File: config.mk
export PLATFORM = ihp-sg13g2
export DESIGN_NAME = adder_sequencer
export DESIGN_NICKNAME = d
export VERILOG_FILES = /design/src/rtl/adder_sequencer.sv
export SDC_FILE = /design/constraint.sdc
export NUM_CORES = 1
export LEC_CHECK = 0
export BUFFER_PORTS_ARGS = -buffer_cell sg13g2_buf_4
export CAP_MARGIN = 20
export CORE_MARGIN = 20
export CORE_UTILIZATION = 27
export DETAILED_ROUTE_END_ITERATION = 6
export PLACE_DENSITY = 0.51
export SETUP_SLACK_MARGIN = 0.2
export SYNTH_ARGS = -nofsm -noshare
export SYNTH_HDL_FRONTEND = slang
export SYNTH_SLANG_ARGS = --single-unit
File: constraint.sdc
create_clock -name clk -period 1.05 [get_ports clk]
set_input_delay 0.21 -clock clk [delete_from_list [all_inputs] [get_ports clk]]
set_output_delay 0.21 -clock clk [all_outputs]
set_load 0.02 [all_outputs]
File: src/rtl/adder_sequencer.sv
// Multi-cycle WIDTH-bit adder that time-shares an external CHUNK-bit combinational
// Adder slice, rippling the carry between slices least-significant chunk first.
module adder_sequencer #(
  parameter int WIDTH = 8,
  parameter int CHUNK = 2
) (
  input  logic             clk,
  input  logic             reset_n,
  input  logic             in_valid,
  output logic             in_ready,
  input  logic             in_cin,
  input  logic [WIDTH-1:0] in_lhs,
  input  logic [WIDTH-1:0] in_rhs,
  output logic             out_valid,
  input  logic             out_ready,
  output logic [WIDTH-1:0] out_sum,
  output logic             out_cout,
  output logic             add_cin,
  output logic [CHUNK-1:0] add_lhs,
  output logic [CHUNK-1:0] add_rhs,
  input  logic [CHUNK-1:0] add_out,
  input  logic             add_cout,
  output logic [7:0]       ops_done
);
  localparam int N    = WIDTH / CHUNK;
  localparam int IDXW = (N > 1) ? $clog2(N) : 1;

  // state | meaning
  // IDLE  | waiting for an operand pair, in_ready high
  // RUN   | one Adder slice per cycle, idx selects the chunk
  // DONE  | result presented, held until out_ready
  typedef enum logic [1:0] {IDLE, RUN, DONE} state_t;

  state_t            state_q, state_d;
  logic [WIDTH-1:0]  lhs_q, lhs_d, rhs_q, rhs_d, sum_q, sum_d;
  logic [WIDTH-1:0]  out_sum_q, out_sum_d;
  logic              carry_q, carry_d, out_cout_q, out_cout_d;
  logic [IDXW-1:0]   idx_q, idx_d;
  logic [7:0]        ops_done_q, ops_done_d;
  logic [CHUNK-1:0]  lhs_chunk, rhs_chunk;

  always_comb begin
    lhs_chunk = '0;
    rhs_chunk = '0;
    for (int i = 0; i < N; i++) begin
      if (idx_q == IDXW'(i)) begin
        lhs_chunk = lhs_q[i*CHUNK +: CHUNK];
        rhs_chunk = rhs_q[i*CHUNK +: CHUNK];
      end
    end
  end

  always_comb begin
    state_d    = state_q;
    lhs_d      = lhs_q;
    rhs_d      = rhs_q;
    sum_d      = sum_q;
    carry_d    = carry_q;
    idx_d      = idx_q;
    out_sum_d  = out_sum_q;
    out_cout_d = out_cout_q;
    ops_done_d = ops_done_q;
    case (state_q)
      IDLE: begin
        if (in_valid) begin
          lhs_d   = in_lhs;
          rhs_d   = in_rhs;
          carry_d = in_cin;
          sum_d   = '0;
          idx_d   = '0;
          state_d = RUN;
        end
      end
      RUN: begin
        for (int i = 0; i < N; i++) begin
          if (idx_q == IDXW'(i)) sum_d[i*CHUNK +: CHUNK] = add_out;
        end
        carry_d = add_cout;
        // Final slice: publish the completed sum into the held output registers.
        if (idx_q == IDXW'(N - 1)) begin
          idx_d      = '0;
          out_sum_d  = sum_d;
          out_cout_d = add_cout;
          state_d    = DONE;
        end else begin
          idx_d = idx_q + IDXW'(1);
        end
      end
      DONE: begin
        if (out_ready) begin
          ops_done_d = ops_done_q + 8'd1;
          state_d    = IDLE;
        end
      end
      default: state_d = IDLE;
    endcase
  end

  always_ff @(posedge clk or negedge reset_n) begin
    if (!reset_n) begin
      state_q    <= IDLE;
      lhs_q      <= '0;
      rhs_q      <= '0;
      sum_q      <= '0;
      carry_q    <= 1'b0;
      idx_q      <= '0;
      out_sum_q  <= '0;
      out_cout_q <= 1'b0;
      ops_done_q <= 8'd0;
    end else begin
      state_q    <= state_d;
      lhs_q      <= lhs_d;
      rhs_q      <= rhs_d;
      sum_q      <= sum_d;
      carry_q    <= carry_d;
      idx_q      <= idx_d;
      out_sum_q  <= out_sum_d;
      out_cout_q <= out_cout_d;
      ops_done_q <= ops_done_d;
    end
  end

  assign in_ready  = (state_q == IDLE);
  assign out_valid = (state_q == DONE);
  assign out_sum   = out_sum_q;
  assign out_cout  = out_cout_q;
  assign ops_done  = ops_done_q;
  assign add_lhs   = (state_q == RUN) ? lhs_chunk : '0;
  assign add_rhs   = (state_q == RUN) ? rhs_chunk : '0;
  assign add_cin   = (state_q == RUN) ? carry_q : 1'b0;

endmodule

==> impl_metrics.py, run 1 <==
metrics = {
    "grt": {
        "grt_max_degree": 9,
        "antenna_found_initial": 0,
        "grt_pass1_vias": 1488,
        "grtUsageTotal_pct": 3.91,
        "grt_pass1_wl_um": 10000,
        "grt_remaining_overflow": 0,
    },
    "drt": {
        "drc_errors": 0,
        "wl_metal3_um": 3060,
        "drt_iter0_markers": 37,
        "dr_wl_metal4_um": 5,
        "metal2_length_um": 3460,
        "post_drt_wl_per_cell_um": 26.9,
        "postRouteAntennaNets": 0,
        "viasPerCell": 5.43,
        "wirelength_um": 6530,
        "dr.pass1.iters": 4,
        "via_count": 1319,
    },
    "place": {
        "hpwl_um": 4650,
        "gp_congestion": 0.501,
        "placed_cell_area_mm2": 0.00431,
        "numPortBuffers": 47,
    },
    "die": {
        "fp.dieW_um": 155,
        "core_region_area_mm2": 0.0125,
        "taps": 0,
        "die_y_um": 155,
        "num_rows": 29,
        "die_area_mm2": 0.0239,
        "pin_count": 48,
        "start_util_pct": 28.4,
    },
    "sta": {
        "timing.setup.tns_ns": -0.523,
        "maxSlewHeadroom_pct": 90.9,
        "setup-violations-final": 14,
        "fin_crit_sh_pct": 107,
        "timing.hold.ws_ns": 0.142,
        "rsz0062_at_grt": "true",
        "worst_slew_pin_slew_ns": 0.229,
        "drv_fanout": 0,
        "slew_viol_final": 0,
        "clock_skew_ns": 0.00795,
        "worst_slack_ns": -0.0726,
        "clock.fmax_mhz": 891,
        "final.min_clock_period_ns": 1.12,
        "finalHoldViolCount": 0,
    },
    "critical_path": {
        "path_class": "reg -> out",
        "cp-start-kind": "register",
        "critPathMaxFanout": 5,
        "cp.required_ns": 0.84,
        "ff2ff_path_depth": 11,
        "worstPathArrival_ns": 0.91,
        "worst_setup_path_end_kind": "primary output",
    },
    "power_and_ir_drop": {
        "leakagePower_nw": 510,
        "power.density_mw_per_mm2": 1400,
        "ir_drop_uv": 23100,
    },
    "synthesis": {
        "synth.largest_area_cell": "dfrbpq_1",
        "yosys-top-cells-area": "dfrbpq_1, mux2_1, mux4_1",
        "ys_warn_count": 1,
        "yosysTopAreaCellShare_pct": 60.6,
        "syn_area_per_cell_um2": 24.5,
        "synth.ff_latch_count": 44,
        "synth_seq_area_share_pct": 60.6,
        "netlist_area_mm2": 0.00355,
        "syn_inst": 145,
        "synth_cell_types": 23,
        "synth_fp_nets": 169,
    },
    "flow_run": {
        "drv_cap": 0,
    },
    "outcome": {
        "outcome": "complete, but fails checks",
        "violations": "negative setup slack",
    },
    "clock_network": {
        "hold_buffers": 0,
        "clkSinkCount": 44,
        "clock_latency_ns": 0.23,
        "numCtsBuffers": 9,
        "clock_path_buffers": 2,
        "cts_tree": "done",
        "cts_root_buf": "buf_4",
        "htreeDepth": 3,
        "clk_pin_slew_ns": 0.05,
    },
    "hold_path": {
        "holdPathStages": 3,
        "min_path_type": "in -> reg",
    },
    "layout": {
        "final_cell_mix": "buf_4, dfrbpq_1, mux2_1",
        "fin_area_mm2": 0.00501,
        "n_fill_cell": 772,
        "fin_util_pct": 40.0,
        "final_common_cell": "buf_4",
        "diodes": 0,
        "area_growth_pct": 40.9,
        "drive_above_1_share_pct": 45.3,
        "nets": 262,
    },
}
## metal layers
| metal | GRT usage, % | up-vias | part of all wire [%] |
|---|---|---|---|
| Metal5 | 0 | - | 0 |
| Metal4 | 0 | 0 | 0.077 |
| Metal3 | 6.60 | 2 | 47 |
| Metal2 | 9.36 | 586 | 53 |
| Metal1 | - | 731 | - |
## power breakdown
part           total, W  internal, W  switching [W]
registers       0.00349      0.00322       0.000265
logic           0.00278      0.00179       0.000985
clock network  0.000748     0.000358       0.000389
total           0.00701      0.00537        0.00164
## kinds of logic (layout without fill, tap and decap cells)
| family | Yosys count | after routing | synth area share (%) |
|---|---|---|---|
| flops | 44 | 44 | 60.6 |
| simple gates | 36 | 36 | 9.39 |
| mux | 30 | 30 | 17.6 |
| compound gates | 16 | 16 | 4.80 |
| buf+inv | 11 | 109 | 4.34 |
| xor+xnor | 8 | 8 | 3.27 |
## area by class of cell
type | instances | area [µm²] | area share [%]
Sequential cell | 44 | 2170 | 43.3
Timing Repair Buffer | 89 | 1380 | 27.5
Clock buffer | 12 | 152 | 3.04
Multi-Input combinational cell | 90 | 1260 | 25.3
Clock inverter | 4 | 21.8 | 0.435
Inverter | 4 | 23.6 | 0.471
## registers in the layout, summed over array words and instances, names as in the netlist
name,flops
idx_q,2
state_q,2
sum_q,6
carry_q,1
ops_done,8
rhs_q,8
out_cout,1
out_sum,8
lhs_q,8
## synthesized netlist by cell type (all sizes together)
master and n:
mux2 26, and2 7, nand3 2, nand2 9
buf 7, nand2b 5, nor3 1, inv 4
o21ai 9, a21o 7, xnor2 6, or2 1
mux4 4, xor2 2, nor2 8, dfrbpq 44
nor2b 1, nand4 2
## timing repair
| item | 4_1_cts | 5_1_grt |
|---|---|---|
| gates resized for setup | 38 | 13 |
| setup buffers | 20 | 6 |
| pin swaps | 20 | 5 |
| setup endpoints to repair | 42 | 50 |
| endpoints found under the hold margin | 0 | 0 |
## final timing paths
| check | startpoint | end | slack (ns) |
|---|---|---|---|
| setup / recovery | idx_q[1]$_DFFE_PN0P_ | add_lhs[1] | -0.07 |
| hold / removal | add_out[1] | out_sum[7]$_DFFE_PN0P_ | 0.14 |
| setup reg to reg | idx_q[1]$_DFFE_PN0P_ | out_sum[7]$_DFFE_PN0P_ | -0.04 |
| hold reg to reg | ops_done[7]$_DFFE_PN0P_ | ops_done[7]$_DFFE_PN0P_ | 0.29 |
| max in group asynchronous | reset_n | carry_q$_DFFE_PN0P_ | 0.55 |
| min in group asynchronous | reset_n | lhs_q[3]$_DFFE_PN0P_ | 0.19 |
## metrics by stage
stage          power [W]  worst slack (ns)  instances
2_1_floorplan    0.00486             0.204        145
3_3_place_gp     0.00562            0.0518        201
3_5_place_dp     0.00562            0.0403        201
4_1_cts          0.00694           -0.0877        237
5_1_grt          0.00735            -0.131        243
6_report         0.00701           -0.0726        243
## critical path, stage by stage (launching register included)
cell,delay [ns]
dfrbpq_2,0.20
buf_8,0.09
mux4_1,0.21
and2_2,0.10
buf_8,0.08
No activity file was read; power rests on OpenSTA's default activity.
==> inputs of run 2 (changes only) <==
--- a/config.mk
+++ b/config.mk
@@ -12,6 +12,7 @@
 export DETAILED_ROUTE_END_ITERATION = 6
 export PLACE_DENSITY = 0.51
 export SETUP_SLACK_MARGIN = 0.2
+export SKIP_CTS_REPAIR_TIMING = 1
 export SYNTH_ARGS = -nofsm -noshare
 export SYNTH_HDL_FRONTEND = slang
 export SYNTH_SLANG_ARGS = --single-unit
==> impl_metrics.py, run 2 (synthesis results as in run 1) <==
metrics = {
    "sta": {
        "setup-violations-final": 5,
        "clock_skew_ns": 0.00714,
        "drv_fanout": 0,
        "finalHoldViolCount": 0,
        "timing.hold.ws_ns": 0.145,
        "fin_crit_sh_pct": 106,
        "worst_slack_ns": -0.0662,
        "maxSlewHeadroom_pct": 90.9,
        "slew_viol_final": 0,
        "final.min_clock_period_ns": 1.12,
        "clock.fmax_mhz": 896,
        "worst_slew_pin_slew_ns": 0.228,
        "rsz0062_at_grt": "true",
    },
    "critical_path": {
        "endpoint": "add_lhs[1]",
        "ff2ff_path_depth": 9,
        "crit_cells": 4,
        "crit_path_frequent_cell": "buf_8",
        "cp-start-kind": "register",
        "slowest_stage": "mux4_1",
        "worstPathArrival_ns": 0.91,
        "reg2reg_from": "idx_q[1]$_DFFE_PN0P_",
        "critPathMaxFanout": 5,
        "worst-path-buf-inv": 2,
        "timing.rr.end": "out_sum[7]$_DFFE_PN0P_",
        "cp.required_ns": 0.84,
        "cp_slowest_stage_delay_ns": 0.21,
        "path_class": "reg -> out",
        "cp_cell_sequence": "buf_8 -> mux4_1 -> and2_2 -> buf_8",
        "worst_setup_path_end_kind": "primary output",
        "r2r_setup_slack_ns": 0.05,
        "crit_family": "multiplexers",
        "startpoint": "idx_q[1]$_DFFE_PN0P_",
    },
    "clock_network": {
        "clkSinkCount": 44,
        "clock_latency_ns": 0.23,
        "htreeDepth": 3,
        "numCtsBuffers": 9,
        "cts_tree": "done",
        "cts_root_buf": "buf_4",
        "clock_path_buffers": 2,
        "clk_pin_slew_ns": 0.05,
    },
    "grt": {
        "grtUsageTotal_pct": 3.57,
        "grt_pass1_vias": 1396,
        "antenna_found_initial": 0,
        "grt_remaining_overflow": 0,
        "grt_pass1_wl_um": 9070,
        "grt_max_degree": 9,
    },
    "drt": {
        "post_drt_wl_per_cell_um": 26.9,
        "viasPerCell": 5.44,
        "dr.pass1.iters": 4,
        "drc_errors": 0,
        "postRouteAntennaNets": 0,
        "wirelength_um": 6350,
        "drt_iter0_markers": 31,
        "via_count": 1284,
    },
    "power_and_ir_drop": {
        "power.density_mw_per_mm2": 1400,
        "ir_drop_uv": 16000,
        "leakagePower_nw": 513,
        "power.total_w": 0.00683,
    },
    "layout": {
        "diodes": 0,
        "n_fill_cell": 791,
        "final_common_cell": "buf_4",
        "final_cell_mix": "buf_4, dfrbpq_1, mux2_1",
        "drive_above_1_share_pct": 43.6,
        "fin_area_mm2": 0.00486,
        "nets": 255,
        "area_growth_pct": 36.9,
    },
    "die": {
        "pin_count": 48,
        "num_rows": 29,
        "die_area_mm2": 0.0239,
        "taps": 0,
        "start_util_pct": 28.4,
        "fp.dieW_um": 155,
        "die_y_um": 155,
        "core_region_area_mm2": 0.0125,
    },
    "place": {
        "gp_congestion": 0.501,
        "post-place-ws_ns": 0.0403,
        "hpwl_um": 4650,
        "placed_cell_area_mm2": 0.00431,
        "numPortBuffers": 47,
    },
    "hold_path": {
        "min_path_type": "in -> reg",
        "holdPathStages": 3,
    },
    "flow_run": {
        "drv_cap": 0,
    },
    "outcome": {
        "violations": "negative setup slack",
        "outcome": "complete, but fails checks",
    },
}
run 2: changes by cell type in the layout (fill, tap and decap cells not counted), sizes merged:
cell	change
buf	-7
run 2: power breakdown:
group | switching, W | internal (W)
clock | 0.000385 | 0.000358
sequential | 0.000263 | 0.00323
combinational | 0.000951 | 0.00165
run 2: cell type report:
| type | count | area [µm²] | area share, % |
|---|---|---|---|
| Clock buffer | 12 | 152 | 3.13 |
| Clock inverter | 4 | 21.8 | 0.448 |
| Multi-Input combinational cell | 90 | 1280 | 26.3 |
| Timing Repair Buffer | 82 | 1220 | 25.0 |
| Sequential cell | 44 | 2170 | 44.7 |
| Inverter | 4 | 23.6 | 0.485 |
run 2: worst min path at each step:
stage / start / to
CTS: add_out[1] / out_sum[7]$_DFFE_PN0P_
floorplan: sum_q[0]$_DFFE_PN0P_ / sum_q[0]$_DFFE_PN0P_
finish: add_out[1] / out_sum[7]$_DFFE_PN0P_
global placement: ops_done[7]$_DFFE_PN0P_ / ops_done[7]$_DFFE_PN0P_
detailed placement: ops_done[7]$_DFFE_PN0P_ / ops_done[7]$_DFFE_PN0P_
global route: add_out[1] / out_sum[7]$_DFFE_PN0P_
run 2: routing by layer:
layer   track usage (%)  wire, µm  up-vias  part of all wire (%)
Metal1                -         -      715                     -
Metal2             7.93      3280      556                    52
Metal3             6.47      3000       13                    47
Metal4                0        69        0                   1.1
Metal5                0         0        -                     0
run 2: worst reg2reg max path, delay by kind of cell, from the launching register on:
family                 cells  stage delay (ns)
buffers and inverters      5             0.45
and+or+nand+nor            3             0.19
AOI/OAI and AO/OA          1             0.04
DFF                        1             0.20
run 2: through the flow:
stage / utilization (%) / instances / setup TNS (ns)
floorplan: - / 145 / 0
global placement: 34.4 / 201 / 0
detailed placement: 34.4 / 201 / 0
CTS: 35.8 / 217 / -0.671
global route: 38.8 / 236 / -0.654
finish: 38.8 / 236 / -0.291
